===== config.mk =====
export PLATFORM = ihp-sg13g2
export DESIGN_NAME = cronometro_lap_ctrl
export DESIGN_NICKNAME = d
export VERILOG_FILES = /design/src/rtl/cronometro_lap_ctrl.sv
export SDC_FILE = /design/constraint.sdc
export NUM_CORES = 1
export LEC_CHECK = 0
export CAP_MARGIN = 25
export CORE_AREA = 20 20 154 157
export CTS_CLUSTER_DIAMETER = 120
export CTS_CLUSTER_SIZE = 8
export DETAILED_ROUTE_END_ITERATION = 12
export DIE_AREA = 0 0 174 177
export DONT_BUFFER_PORTS = 1
export PLACE_DENSITY = 0.55
export SETUP_SLACK_MARGIN = 0.5
export SLEW_MARGIN = 10
export SYNTH_ARGS = -nofsm -noshare
export SYNTH_HDL_FRONTEND = slang
export SYNTH_SLANG_ARGS = --single-unit
export TNS_END_PERCENT = 1

===== constraint.sdc =====
create_clock -name clk -period 3.7 [get_ports clk]
set_input_delay 0.185 -clock clk [delete_from_list [all_inputs] [get_ports clk]]
set_output_delay 0.185 -clock clk [all_outputs]
set_load 0.02 [all_outputs]

===== src/rtl/cronometro_lap_ctrl.sv =====
// Stopwatch time base (BCD MM:SS:CC) and lap-capture write sequencer
// feeding the write side of the 16-entry lap register file.
module cronometro_lap_ctrl #(
  parameter int unsigned TICKS_PER_CS = 500000
) (
  input  logic        clk,
  input  logic        rst_n,
  input  logic        start_stop,
  input  logic        lap,
  input  logic        clear,
  output logic [23:0] time_bcd,
  output logic        running,
  output logic [3:0]  wr_addr,
  output logic [23:0] wr_data,
  output logic        wr_en,
  output logic [4:0]  lap_count,
  output logic        full,
  output logic        busy
);

  localparam int unsigned PW = $clog2(TICKS_PER_CS);
  localparam logic [PW-1:0] PS_LAST = PW'(TICKS_PER_CS - 1);

  typedef enum logic [1:0] {
    IDLE,
    SETUP,
    STROBE,
    HOLD
  } state_t;

  state_t        state;
  logic [PW-1:0] prescaler;
  logic          lap_ok;
  logic          clr_ok;

  // Digit order from bit 0: cs units, cs tens, s units, s tens, m units, m tens.
  function automatic logic [3:0] digit_max(input int unsigned idx);
    return (idx == 3 || idx == 5) ? 4'd5 : 4'd9;
  endfunction

  function automatic logic [23:0] bcd_inc(input logic [23:0] t);
    logic [23:0] n;
    logic        carry;
    n     = t;
    carry = 1'b1;
    for (int unsigned i = 0; i < 6; i++) begin
      if (carry) begin
        if (t[i*4 +: 4] >= digit_max(i)) begin
          n[i*4 +: 4] = '0;
        end else begin
          n[i*4 +: 4] = t[i*4 +: 4] + 4'd1;
          carry       = 1'b0;
        end
      end
    end
    return n;
  endfunction

  always_comb begin
    lap_ok = lap && running && (state == IDLE) && !full;
    clr_ok = clear && !running && (state == IDLE);
  end

  always_ff @(posedge clk or negedge rst_n) begin
    if (!rst_n) begin
      state     <= IDLE;
      prescaler <= '0;
      time_bcd  <= '0;
      running   <= 1'b0;
      wr_addr   <= '0;
      wr_data   <= '0;
      wr_en     <= 1'b0;
      lap_count <= '0;
      full      <= 1'b0;
      busy      <= 1'b0;
    end else begin
      if (start_stop) begin
        running <= !running;
      end

      // Prescaler holds while stopped so a pause keeps the sub-cs fraction.
      if (clr_ok) begin
        prescaler <= '0;
        time_bcd  <= '0;
      end else if (running) begin
        if (prescaler == PS_LAST) begin
          prescaler <= '0;
          time_bcd  <= bcd_inc(time_bcd);
        end else begin
          prescaler <= prescaler + 1'b1;
        end
      end

      wr_en <= 1'b0;
      unique case (state)
        IDLE: begin
          if (lap_ok) begin
            state   <= SETUP;
            busy    <= 1'b1;
            wr_addr <= lap_count[3:0];
            wr_data <= time_bcd;
          end else if (clr_ok) begin
            lap_count <= '0;
            full      <= 1'b0;
            wr_addr   <= '0;
            wr_data   <= '0;
          end
        end
        SETUP: begin
          state <= STROBE;
          wr_en <= 1'b1;
        end
        STROBE: begin
          state <= HOLD;
        end
        HOLD: begin
          state     <= IDLE;
          busy      <= 1'b0;
          lap_count <= lap_count + 5'd1;
          full      <= (lap_count == 5'd15);
        end
      endcase
    end
  end

endmodule


===== ihp-sg13g2_excerpts/config.mk =====
# Some lines of ihp-sg13g2/config.mk
# A value set with ?= is a default, which the design's own settings replace.
export DONT_USE_CELLS += \
sg13g2_lgcp_1 \
sg13g2_sighold \
sg13g2_slgcp_1 \
sg13g2_dfrbp_2
export MIN_ROUTING_LAYER    ?= Metal2
export MAX_ROUTING_LAYER    ?= Metal5

===== ihp-sg13g2_excerpts/tech.lef =====
# Some lines of ihp-sg13g2/lef/sg13g2_tech.lef
LAYER Metal2
  TYPE ROUTING ;
  DIRECTION VERTICAL ;
  PITCH 0.48 ;
  WIDTH 0.20 ;
END Metal2
LAYER Metal3
  TYPE ROUTING ;
  DIRECTION HORIZONTAL ;
  PITCH 0.42 ;
  WIDTH 0.20 ;
END Metal3
LAYER Metal4
  TYPE ROUTING ;
  DIRECTION VERTICAL ;
  PITCH 0.48 ;
  WIDTH 0.20 ;
END Metal4
LAYER Metal5
  TYPE ROUTING ;
  DIRECTION HORIZONTAL ;
  PITCH 0.42 ;
  WIDTH 0.20 ;
END Metal5
# Some lines of ihp-sg13g2/lef/sg13g2_stdcell.lef
SITE CoreSite
  CLASS CORE ;
  SIZE 0.48 BY 3.78 ;
END CoreSite

===== ihp-sg13g2_excerpts/setRC.tcl =====
# Some lines of ihp-sg13g2/setRC.tcl
# kohm/um and pF/um, for estimates until the routed wires are extracted.
set_layer_rc -layer Metal2 -resistance 2.53519E-03 -capacitance 1.69121E-04
set_layer_rc -layer Metal3 -resistance 1.54329E-03 -capacitance 1.82832E-04
set_layer_rc -layer Metal4 -resistance 6.31424E-04 -capacitance 1.66454E-04
set_layer_rc -layer Metal5 -resistance 6.84051E-04 -capacitance 8.57431E-05
set_wire_rc -signal -resistance 2.07259E-03 -capacitance 1.73072E-04
set_wire_rc -clock -resistance 2.48603E-03 -capacitance 1.44812E-04

===== ihp-sg13g2_excerpts/cells.lib =====
/* An excerpt, not the whole library; the values are those that the flow read. It holds, for a
   selection of cell families, the type with the most total area after synthesis of the first run.
   Some cells of the worst setup path after synthesis of the first run are included. Some of that
   path's arcs have their delay table, in full. The other tables are samples, cut to their first
   index points. Other cells, attributes and tables are omitted. */
/* ihp-sg13g2/lib/sg13g2_stdcell_typ_1p20V_25C.lib */
library (sg13g2_stdcell_typ_1p20V_25C) {
  delay_model : table_lookup;
  capacitive_load_unit (1,pf);
  leakage_power_unit : "1pW";
  time_unit : "1ns";
  voltage_unit : "1V";
  nom_temperature : 25;
  nom_voltage : 1.2;
  operating_conditions (sg13g2_stdcell_typ_1p20V_25C) {
    process : 1;
    temperature : 25;
    voltage : 1.2;
  }
  lu_table_template (TIMING_DELAY_7x7ds1) {
    variable_1 : input_net_transition;
    variable_2 : total_output_net_capacitance;
  }
  power_lut_template (passive_POWER_7x1ds1) {
    variable_1 : input_transition_time;
  }
  cell (sg13g2_a22oi_1) {
    area : 10.8486;
    cell_leakage_power : 138.865;
    pin (Y) {
      direction : "output";
      function : "!((A1*A2)+(B1*B2))";
    }
    pin (A1) {
      direction : "input";
      capacitance : 0.00310361;
    }
    pin (A2) {
      direction : "input";
      capacitance : 0.00309569;
    }
    pin (B1) {
      direction : "input";
      capacitance : 0.00303787;
    }
    pin (B2) {
      direction : "input";
      capacitance : 0.00301539;
    }
  }
  cell (sg13g2_dfrbpq_1) {
    area : 48.9888;
    cell_leakage_power : 510.516;
    pin (Q) {
      direction : "output";
      function : "IQ";
    }
    pin (CLK) {
      direction : "input";
      capacitance : 0.00276968;
      internal_power () {
        rise_power (passive_POWER_7x1ds1) {
          index_1 ("0.0186, 0.0966");
          values ( \
            "0.0110468, 0.0106605" \
          );
        }
      }
    }
    pin (D) {
      direction : "input";
      capacitance : 0.00141962;
    }
    pin (RESET_B) {
      direction : "input";
      capacitance : 0.00508666;
    }
    ff (IQ,IQN) {
      clear : "RESET_B'";
      clocked_on : "CLK";
      next_state : "D";
    }
  }
  cell (sg13g2_inv_1) {
    area : 5.4432;
    cell_leakage_power : 63.0032;
    pin (Y) {
      direction : "output";
      function : "!(A)";
    }
    pin (A) {
      direction : "input";
      capacitance : 0.00286745;
    }
  }
  cell (sg13g2_nand2_1) {
    area : 7.2576;
    cell_leakage_power : 81.2456;
    pin (Y) {
      direction : "output";
      function : "!(A*B)";
    }
    pin (A) {
      direction : "input";
      capacitance : 0.00288593;
    }
    pin (B) {
      direction : "input";
      capacitance : 0.00297812;
    }
  }
  cell (sg13g2_o21ai_1) {
    area : 9.072;
    cell_leakage_power : 126.64;
    pin (Y) {
      direction : "output";
      function : "!((A1+A2)*B1)";
      timing () {
        related_pin : "A1";
        timing_sense : negative_unate;
        timing_type : combinational;
        cell_fall (TIMING_DELAY_7x7ds1) {
          index_1 ("0.0186, 0.0966, 0.174, 0.3294, 0.6408, 1.263, 2.5074");
          index_2 ("0.001, 0.0234, 0.039, 0.0648, 0.108, 0.18, 0.3");
          values ( \
            "0.0463427, 0.141384, 0.206096, 0.312835, 0.491527, 0.788969, 1.28459", \
            "0.0732122, 0.176555, 0.241735, 0.348663, 0.527427, 0.824863, 1.32033", \
            "0.089886, 0.206298, 0.274053, 0.382101, 0.560917, 0.858647, 1.35448", \
            "0.11147, 0.254549, 0.329951, 0.444608, 0.626838, 0.925009, 1.42063", \
            "0.137592, 0.328458, 0.419869, 0.550991, 0.749079, 1.05726, 1.55546", \
            "0.166737, 0.433131, 0.552685, 0.716619, 0.949946, 1.29328, 1.81636", \
            "0.199399, 0.565233, 0.732938, 0.954609, 1.25187, 1.66783, 2.264" \
          );
        }
      }
    }
    pin (A1) {
      direction : "input";
      capacitance : 0.00337155;
    }
    pin (A2) {
      direction : "input";
      capacitance : 0.0033406;
    }
    pin (B1) {
      direction : "input";
      capacitance : 0.00320963;
    }
  }
  cell (sg13g2_or4_1) {
    area : 14.5152;
    pin (X) {
      direction : "output";
      function : "(A+B+C+D)";
      timing () {
        related_pin : "B";
        timing_sense : positive_unate;
        timing_type : combinational;
        cell_fall (TIMING_DELAY_7x7ds1) {
          index_1 ("0.0186, 0.0966, 0.174, 0.3294, 0.6408, 1.263, 2.5074");
          index_2 ("0.001, 0.0234, 0.039, 0.0648, 0.108, 0.18, 0.3");
          values ( \
            "0.181325, 0.268258, 0.309495, 0.371542, 0.469797, 0.630878, 0.897487", \
            "0.207851, 0.294941, 0.336359, 0.39829, 0.496781, 0.65741, 0.924235", \
            "0.227657, 0.315357, 0.35701, 0.419156, 0.517663, 0.678368, 0.945088", \
            "0.258387, 0.349032, 0.391333, 0.45422, 0.553224, 0.714335, 0.981001", \
            "0.302247, 0.398725, 0.442148, 0.507058, 0.606433, 0.768389, 1.03559", \
            "0.357029, 0.466293, 0.512459, 0.57855, 0.680087, 0.842298, 1.10993", \
            "0.432133, 0.563084, 0.615348, 0.686853, 0.790873, 0.955316, 1.22272" \
          );
        }
      }
    }
    pin (A) {
      direction : "input";
      capacitance : 0.00258785;
    }
    pin (B) {
      direction : "input";
      capacitance : 0.00249715;
    }
    pin (C) {
      direction : "input";
      capacitance : 0.00246439;
    }
    pin (D) {
      direction : "input";
      capacitance : 0.00238229;
    }
  }
}

# After elaboration in Yosys (flattened, before gate mapping)
# Cells that the tools add are included.
# totals
out_inout_bits	61
regBits	82
word_cells	119
input_bits	5
# op_classes
n_eq_ne	8
order_cmp	6
n_reduce_logical	26
addsub	8
mux	56
# op_table
cell	n
$mux W24	5
$mux W19	3
$mux W4	13
$mux W1	28
$add A4 B1 Y4 const B	6
$add A19 B1 Y19 const B	1
$eq A19 B19 Y1 const B	1
$reduce_and A3 Y1	6
$reduce_bool A2 Y1	9
$ge A4 B4 Y1 const B	4
$mux W5	2
$pmux W5 S2	1
$ge A4 B3 Y1 const B	2
$pmux W2 S4	1
$ne A2 B2 Y1 const B	3
$reduce_and A2 Y1	3
$add A5 B1 Y5 const B	1
$eq A5 B4 Y1 const B	1
$logic_and A1 B1 Y1	5
$eq A2 B2 Y1 const B	2
$pmux W1 S2	2
$eq A2 B1 Y1 const B	1
$logic_not A1 Y1	2
$logic_not A2 Y1	1
$mux W2	1

# Longest topological paths before layout
# Gate-level depths: netlist of the first run.
# depth
depth_word	25
mapped_depth	8
ltp_nobuf	5

# Worst setup path before layout of the first run
# No wires, ideal clock.
# synth_path
kind	reg-to-reg
from	reg running
to	reg time_bcd[14]
slack_ns	2.363
n_path_buf	3
setup_time_ns	0.124
t_arrival_ns	1.213
required_ns	3.576
stages_incl_launch_ff	9
path_cell_list	dfrbpq_1 buf_8 nand4_1 or4_1 or3_1 buf_2 buf_2 nor3_1 o21ai_1
# synth_between
elab_chain_len	5
# synth_lines
element	line_no	rtl
from (decl)	12	output logic running,
from (signal assigned)	78	running <= !running;
$logic_not A1 Y1	61	clr_ok = clear && !running && (state == IDLE);
$logic_and A1 B1 Y1 (2 in a row)	61	
$reduce_bool A2 Y1 (no source line)	-	
$reduce_and A3 Y1 (no source line)	-	
to (signal assigned)	88	time_bcd <= bcd_inc(time_bcd);
to (decl)	11	output logic [23:0] time_bcd,
# Parallel ways exist; a longest one is shown, timed or not.
# A chain may end at the register's enable or synchronous reset.

# Worst setup path after layout of the first run
# layout_path
from	reg running
to	reg wr_data[8]
# layout_between
elab_chain_len	5
# layout_lines
element	line_no	rtl
$logic_and A1 B1 Y1 / $logic_not A1 Y1 (equally long branches)	60, 61	
$logic_and A1 B1 Y1, on equally long branches (2 in a row)	60, 61	
$reduce_bool A2 Y1 (no source line)	-	
$reduce_and A2 Y1 (no source line)	-	
to (signal assigned)	101	wr_data <= time_bcd;
to (decl)	14	output logic [23:0] wr_data,
# Parallel ways exist; a longest one is shown, timed or not.

# The excerpt's cells in the synthesized netlist of the first run
# synth_cell_usage
cell_type	n	area_um2
dfrbpq_1	78	3821.1
a22oi_1	34	368.9
o21ai_1	31	281.2
inv_1	47	255.8
nand2_1	32	232.2
or4_1	4	58.1
other types (26)	198	2021.2
total	424	7038.6

# Cell delays on the worst setup path before layout of the first run
# No wires, ideal clock.
# synth_path_start
kind	reg-to-reg
launch_clock_arrival_ns	0.0000
# synth_path_arcs
cell_type	pins	edges	input_transition_ns	load_cap_pF	arc_delay_ns
dfrbpq_1	CLK to Q	rise to rise	0.0000	0.0287	0.2272
buf_8	A to X	rise to rise	0.1244	0.0224	0.1111
nand4_1	A to Y	rise to fall	0.0296	0.0057	0.0989
or4_1	B to X	fall to fall	0.1078	0.0131	0.2576
or3_1	C to X	fall to fall	0.0743	0.0026	0.1384
buf_2	A to X	fall to fall	0.0368	0.0140	0.0870
buf_2	A to X	fall to fall	0.0350	0.0307	0.1088
nor3_1	A to Y	fall to rise	0.0590	0.0035	0.1120
o21ai_1	A1 to Y	rise to fall	0.0885	0.0014	0.0724
# synth_path_end
t_arrival_ns	1.2134
required_ns	3.5763
slack_ns	2.3628

==> results.md, run 1 <==
- Outcome: finished with violations
- Violated checks: hold timing, fanout limit
- Final core utilization: 42.4%
- Reg power frac: 63.8%
- Cell count after synthesis: 424
- Final Max Slew Viols: 0
- Post-route cell area: 0.00748 mm2
- Initial antenna violation count: 0
- VDD IR max: 5.46 mV
- Top FF cell, synth: dfrbpq_1
- TAP cells: 0
- Internal power: 1.90 mW
- FILL cells: 1072
- Fmax: 577 MHz
- Pwr Total: 2.57 mW
- Drt drc: 0
- Warnings, synthesis: 1
- Clock network power share: 21.4%
- Post-DP Area: 0.00701 mm2
- Average cell area after synthesis: 16.6 um2
- Total of max-cap violations: 0
- P_sw: 0.672 mW
- Antenna-violating nets left: 0
- Die area: 0.0308 mm2
- Global-route wire length before repair: 21400 um
- Fraction of power spent switching nets: 26.1%
- Routed WL per cell: 30.5 um
- Diodes inserted: 0
- FF+latch count, synth: 78
- Bufs on Longest Clock Path: 2
- Worst-Skew Late Latency: 330 ps
- Core ar.: 0.0177 mm2
- Vias in the first global route: 3076
- CP startpoint kind: flop
- Syn Std Cell Area: 0.00704 mm2
- Port bufs: 0
- DR vias: 3109
- Share of post-route cells with drive strength above 1: 4.70%
- R2R depth: 7
- Pre-CTS worst setup slack: 1920 ps
- Seq/Total Area, Yosys: 54.3%
- Gpl congestion: 0.534
- CTS tree: done
- LEAKAGE: 667 nW
- Final HPWL DP: 9730 um
- Nets@finish: 452
- Initial Util: 39.9%
- Hold Slack: -30.0 ps
- Total Routed Length: 13600 um
- Fin crit period: 1730 ps
- Max-slew headroom: 81.8%
- Row count: 35
- Final period util: 46.8%
- Yosys top cell by area: dfrbpq_1
- Die W: 174 um
- PD cells: 344 mW/mm2
- Largest net degree at the start of global routing: 79
- Total grt overflow: 0
- Final setup TNS: 0 ps
- Pre-antenna DRT Iters: 4
- Min-Delay Path Class: in -> async
- # IOs: 66
- CP Class: reg -> reg
- Root Buffer: buf_4
- Clock transition at the registers of the reported paths: 30 ps
- Share of total power in combinational logic: 14.8%
- GR Util All Layers: 6.07%
- TritonCTS buffer count: 17
- Simple logic cell fraction of the synthesized area: 23.3%
- Crit path required time: 3920 ps
- Final Skew: 3.98 ps
- Clock net sink count: 78
- Die height: 177 um
- Worst slew pin tran: 457 ps
- Compound-Gate Fraction of Synth Area: 12.6%
- Distinct cell type count after synthesis: 32
- Synth top area share: 54.3%
- XOR/XNOR share of the synthesized area: 1.65%
- Largest family of logic cells by synthesized area: simple AND/OR/NAND/NOR gates
- Unrepaired setup endpoints after global routing: no
- Commonest cells post-synth: 78 x dfrbpq_1, 47 x inv_1, 34 x a22oi_1
- Synth area leaders: dfrbpq_1 54%, a22oi_1 5.2%, o21ai_1 4.0%
- DR iter-0 viols: 181
- Placed insts: 424
- Data arrival time of the critical path: 1950 ps
- DR vias/cell: 6.96
- Worst Path Max Fanout: 8
- Final hold vios: 31
- Post-synthesis mux area share: 1.55%
- # setup viols final: 0
- Area Growth Syn to Fin: 6.26%
- Crit end category: flop
- Layout Cells excl Fill: 447
- H-tree depth: 4
- Final setup margin: 1970 ps
- Most common cell in the netlist: dfrbpq_1
- Max-fanout violation count: 1
worst max-delay path, cell delays in order (launching register included):
cell      delay [ps]
dfrbpq_1         300
nand3b_1         150
nor3_1           390
nor2_1           260
buf_1            180
buf_1            170
a22oi_1          110
inv_1             50
state kept, by name (all words and copies together), names as in the netlist:
name,count
busy,1
time_bcd,22
wr_addr,4
lap_count,5
wr_en,1
state,2
prescaler,19
full,1
running,1
wr_data,22
cell usage in the layout, fill, tap and decap left out, drive strengths merged, types with 5 or more instances in the layout:
| master | netlist | layout |
|---|---|---|
| nand3 | 23 | 23 |
| a22oi | 34 | 34 |
| mux2 | 6 | 6 |
| nand3b | 7 | 7 |
| dfrbpq | 78 | 78 |
| buf | 25 | 39 |
| or2 | 5 | 5 |
| nand4 | 18 | 18 |
| and4 | 5 | 5 |
| or3 | 5 | 5 |
| nor2 | 23 | 23 |
| nand2 | 32 | 32 |
| nor2b | 8 | 8 |
| xor2 | 6 | 6 |
| nor3 | 15 | 15 |
| and2 | 10 | 10 |
| o21ai | 31 | 31 |
| nor4 | 9 | 9 |
| a21oi | 17 | 17 |
| inv | 47 | 49 |
cell families (layout without fill, tap and decap cells):
kind of cell              count (synthesis)  in the layout
other                                     1              4
xor gates and xnor gates                  8              8
muxes                                     6              6
buffers and inverters                    72             92
AOI/OAI and AO/OA                        88             88
and+or+nand+nor                         171            171
DFF                                      78             78
final timing paths:
path                                    start  slack (ps)             to
worst max register to register        running        1970     wr_data[8]
worst min-delay path                    rst_n         -30     wr_data[7]
worst max-delay path                  running        1970     wr_data[8]
max in group asynchronous               rst_n        3240     wr_data[9]
worst min register to register  prescaler[15]         330  prescaler[15]
min in group clk                        clear          60    time_bcd[3]
cell type report:
class / instances / area, um2 / area share (%)
inverter: 47 / 256 / 3.42
clock buffer: 17 / 392 / 5.24
sequential: 78 / 3820 / 51.1
tie: 4 / 29.0 / 0.388
timing repair buffer: 26 / 225 / 3.01
multi-input combinational: 273 / 2750 / 36.7
clock inverter: 2 / 10.9 / 0.146
repair_timing:
action / in CTS / in global routing
hold buffers: 2 / 2
setup buffers: 0 / 0
gates resized for setup: 0 / 0
hold endpoints to repair: 2 / 2
power by group through the flow:
stage	combinational (mW)	sequential, mW	clock [mW]
floorplan	0.309	1.60	0
global placement	0.370	1.67	0
detailed placement	0.377	1.66	0
CTS	0.379	1.65	0.562
global route	0.434	1.67	0.589
finish	0.381	1.64	0.549
routing by layer:
| metal | global-route usage (%) | vias up | share of wire, % | wire length [um] |
|---|---|---|---|---|
| Metal2 | 15.8 | 1468 | 54 | 7400 |
| Metal4 | 0 | 0 | 1.8 | 251 |
| Metal1 | - | 1588 | - | - |
| Metal3 | 9.32 | 53 | 44 | 5970 |
| Metal5 | 0 | - | 0 | 0 |
Power figures use the tool's default switching activity.
==> run 2: changes to the inputs <==
PLACE_DENSITY = 0.57   (was 0.55)
clock period = 1.4 ns   (was 3.7 ns; I/O delays follow)
==> results.md, run 2 (synthesis gave the netlist of run 1 again) <==
- Outcome: finished with violations
- Violated checks: hold timing, fanout limit
- Placed insts: 474
- Share of post-route cells with drive strength above 1: 10.9%
- Post-DP Area: 0.00744 mm2
- CTS tree: done
- Global-route wire length before repair: 22600 um
- Most frequent cells in the layout: 76 x buf_1, 74 x dfrbpq_1, 49 x inv_1, 34 x a22oi_1, 32 x nand2_1
- # IOs: 66
- Layout Cells excl Fill: 522
- Clock net sink count: 78
- Hold Slack: -152 ps
- Final hold vios: 79
- Largest net degree at the start of global routing: 79
- Max-slew headroom: 88.4%
- Pre-CTS worst setup slack: 22.4 ps
- Pwr Total: 7.13 mW
- Final setup TNS: 0 ps
- Antenna-violating nets left: 0
- Die area: 0.0308 mm2
- Die height: 177 um
- Worst Path Max Fanout: 5
- Core ar.: 0.0177 mm2
- Port bufs: 0
- Min-Delay Path Class: in -> async
- Worst slew pin tran: 291 ps
- Unrepaired setup endpoints after global routing: yes
- Total Routed Length: 14300 um
- Vias in the first global route: 3309
- Final core utilization: 46.6%
- TAP cells: 0
- Top Registers: time_bcd (22), wr_data (22), prescaler (19)
- H-tree depth: 4
- Worst path max stage delay: 210 ps
- Total of max-cap violations: 0
- Diodes inserted: 0
- GR Util All Layers: 6.43%
- CP Buf/Inv Count: 2
- Root Buffer: buf_4
- Crit path required time: 1600 ps
- Fmax: 794 MHz
- VDD IR max: 11.6 mV
- Delay-heaviest family, CP: simple AND/OR/NAND/NOR gates
- Clock transition at the registers of the reported paths: 40 ps
- Gpl congestion: 0.534
- DR iter-0 viols: 158
- # setup viols final: 0
- Post-route cell area: 0.00822 mm2
- Routed WL per cell: 27.5 um
- DR vias/cell: 6.36
- Total grt overflow: 0
- Initial Util: 39.9%
- Nets@finish: 514
- Final period util: 90.0%
- CP startpoint kind: flop
- Cells along the critical path: nor4_2, nand3_1, buf_4, buf_1, or3_1, a21oi_1, o21ai_1
- Worst-Skew Late Latency: 330 ps
- Final setup margin: 141 ps
- Bufs on Longest Clock Path: 2
- Area Growth Syn to Fin: 16.8%
- Crit-path slowest cell: dfrbpq_1
- Initial antenna violation count: 0
- Die W: 174 um
- LEAKAGE: 632 nW
- Fin crit period: 1260 ps
- PD cells: 867 mW/mm2
- Data arrival time of the critical path: 1460 ps
- Most common cell after layout, fill and taps aside: buf_1
- Drt drc: 0
- CTS Hold Bufs: 2
- Final Max Slew Viols: 0
- Final Skew: 6.62 ps
- CP Class: reg -> reg
- Final HPWL DP: 10300 um
- Max-fanout violation count: 1
- TritonCTS buffer count: 17
- Crit end category: flop
- Pre-antenna DRT Iters: 4
- Row count: 35
- DR vias: 3320
-- run 2: cell count changes in the layout (fill, tap and decap cells not counted), sizes merged --
cell         change
dlygate4sd3      -2
buf             +77
-- run 2: final cells by class --
cell class                 count  area (um2)
fill                        1035        9430
clock buffer                  30         486
tie                            4        29.0
sequential                    78        3830
timing repair buffer          88         789
inverter                      47         256
multi-input combinational    273        2820
clock inverter                 2        10.9
-- run 2: timing repair --
| action | CTS | global route |
|---|---|---|
| gates cloned | 0 | 0 |
| hold endpoints to repair | 82 | 79 |
| resized for setup | 15 | 9 |
| pin swaps | 12 | 5 |
| endpoints found under the setup margin | 74 | 74 |
| setup buffers | 8 | 6 |
-- run 2: routing by layer --
layer / vias to the layer above / share of wire [%] / global-route usage (%) / wire length, um
Metal2: 1542 / 53 / 16.0 / 7540
Metal1: 1726 / - / - / -
Metal5: - / 0.18 / 0 / 26
Metal3: 49 / 45 / 10.4 / 6470
Metal4: 3 / 2.1 / 0 / 308
-- run 2: final timing paths --
check | cells past startpoint | end | slack, ps | startpoint
max | 7 | prescaler[5] | 140 | prescaler[6]
min | 0 | wr_data[8] | -150 | rst_n
max reg2reg | 7 | prescaler[5] | 140 | prescaler[6]
min reg2reg | 2 | prescaler[18] | 320 | prescaler[18]
max in group asynchronous | 0 | wr_data[19] | 1490 | rst_n
min in group clk | 2 | state[0] | -100 | lap
-- run 2: power by group --
part           internal (mW)  switching (mW)
Clock                  0.969           0.633
Combinational          0.515           0.796
Sequential              3.77           0.447
==> run 3: changes to the inputs <==
CTS_BUF_LIST = sg13g2_buf_4 sg13g2_buf_8   (was not set)
==> results.md, run 3 (synthesis gave the netlist of run 1 again) <==
- # setup viols final: 0
- Min-Delay Path Class: in -> async
- Total grt overflow: 0
- DR vias: 3316
- TAP cells: 0
- Worst-Skew Late Latency: 330 ps
- Most common cell after layout, fill and taps aside: dfrbpq_1
- GR Util All Layers: 6.43%
- VDD IR max: 11.0 mV
- Max-fanout violation count: 1
- Share of post-route cells with drive strength above 1: 10.5%
- Delay-heaviest family, CP: simple AND/OR/NAND/NOR gates
- Crit path required time: 1610 ps
- Initial Util: 39.9%
- Final setup TNS: 0 ps
- Highest Signal Layer: Metal5
- WL Metal2: 7570 um
- Hold Slack: -156 ps
- Worst slew pin tran: 292 ps
- Final Skew: 6.80 ps
- Routed WL per cell: 27.5 um
- CP Buf/Inv Count: 4
- Crit-path slowest cell: dfrbpq_1
- Global-route wire length before repair: 22500 um
- Outcome: finished with violations
- CTS Hold Bufs: 2
- Unrepaired setup endpoints after global routing: yes
- Worst Path Max Fanout: 8
- Violated checks: hold timing, fanout limit
- Most frequent cells in the layout: 74 x dfrbpq_1, 64 x buf_1, 62 x inv_1, 34 x a22oi_1, 32 x nand2_1
- Antenna-violating nets left: 0
- DR vias/cell: 6.35
- Most frequent CP cell: buf_4
- Total of max-cap violations: 0
- Final period util: 89.5%
- Final HPWL DP: 10300 um
- H-tree depth: 4
- R2R depth: 9
- WL Metal3: 6500 um
- Die area: 0.0308 mm2
- Max-slew headroom: 88.4%
- CP startpoint kind: flop
- Port bufs: 0
- TritonCTS buffer count: 17
- PD cells: 864 mW/mm2
- Top Registers: time_bcd (22), wr_data (22), prescaler (19)
- Bufs on Longest Clock Path: 2
- Multi-input gate area: 0.00281 mm2
- Worst path max stage delay: 210 ps
- # IOs: 66
- Vias in the first global route: 3293
- Diodes inserted: 0
- R2R Setup Slk: 150 ps
- Gpl congestion: 0.534
- CP Class: reg -> reg
- Final hold vios: 79
- Cells along the critical path: nor4_2, nand3_1, buf_4, buf_1, or3_1, buf_4, buf_4, nand3_1, a22oi_1
- Fmax: 798 MHz
- Clock net sink count: 78
- Total Routed Length: 14300 um
- Stages on worst setup path: 9
- Clock transition at the registers of the reported paths: 40 ps
- Final setup margin: 147 ps
- FILL cells: 1044
- Crit end category: flop
- FF+latch area: 0.00383 mm2
- Core ar.: 0.0177 mm2
- Fin crit period: 1250 ps
- Final Max Slew Viols: 0
- Data arrival time of the critical path: 1460 ps
- Pre-antenna DRT Iters: 4
- Nets@finish: 514
- Die W: 174 um
- DR iter-0 viols: 157
- Largest net degree at the start of global routing: 79
- CTS tree: done
- Pre-CTS worst setup slack: 22.4 ps
- Drt drc: 0
- Row count: 35
- Area Growth Syn to Fin: 16.1%
- Initial antenna violation count: 0
- Metal4 Wirelength: 226 um
- Die height: 177 um
- LEAKAGE: 633 nW
- Root Buffer: buf_4
run 3: worst reg2reg max path, stage delays in order (launching register included):
cell      delay [ps]
dfrbpq_1         210
nor4_2           140
nand3_1           90
buf_4            100
buf_1             70
or3_1            190
buf_4            120
buf_4             80
nand3_1           40
a22oi_1           70
run 3: cell type report:
cell class,count,area share [%]
Clock buffer,17,4.79
Clock inverter,15,0.999
Inverter,47,3.13
Multi-Input combinational cell,273,34.4
Sequential cell,78,46.8
Tie cell,4,0.355
Timing Repair Buffer,88,9.46
run 3: where the power goes:
group	switching (mW)	total, mW	internal, mW
Combinational	0.794	1.31	0.515
Sequential	0.449	4.22	3.77
Clock	0.643	1.54	0.893
Total	1.89	7.06	5.18
run 3: path summary, 6_finish.rpt:
check                         startpoint            end
max                         prescaler[6]   prescaler[8]
min                                rst_n     wr_data[8]
max reg2reg                 prescaler[6]   prescaler[8]
min reg2reg                prescaler[18]  prescaler[18]
max in group asynchronous          rst_n    wr_data[19]
min in group clk                     lap       state[0]
run 3: metal layers:
layer / vias to the layer above / GRT usage [%]
Metal2: 1540 / 16.0
Metal4: 4 / 0
Metal3: 48 / 10.4
Metal5: - / 0
Metal1: 1724 / -
run 3: timing repair:
action | 4_1_cts | 5_1_grt
endpoints found under the setup margin | 74 | 74
pin swaps | 11 | 8
setup buffers | 8 | 6
resized for setup | 12 | 9
hold endpoints to repair | 82 | 79
run 3: stage by stage:
step           utilization, %  cell area, um2  instances  power, mW
3_3_place_gp             42.1            7430        473       5.50
6_report                 46.3            8170        522       7.06
4_1_cts                  45.8            8080        516       7.10
2_1_floorplan               -            7070        427       5.05
5_1_grt                  46.3            8170        522       7.40
3_5_place_dp             42.1            7440        474       5.54
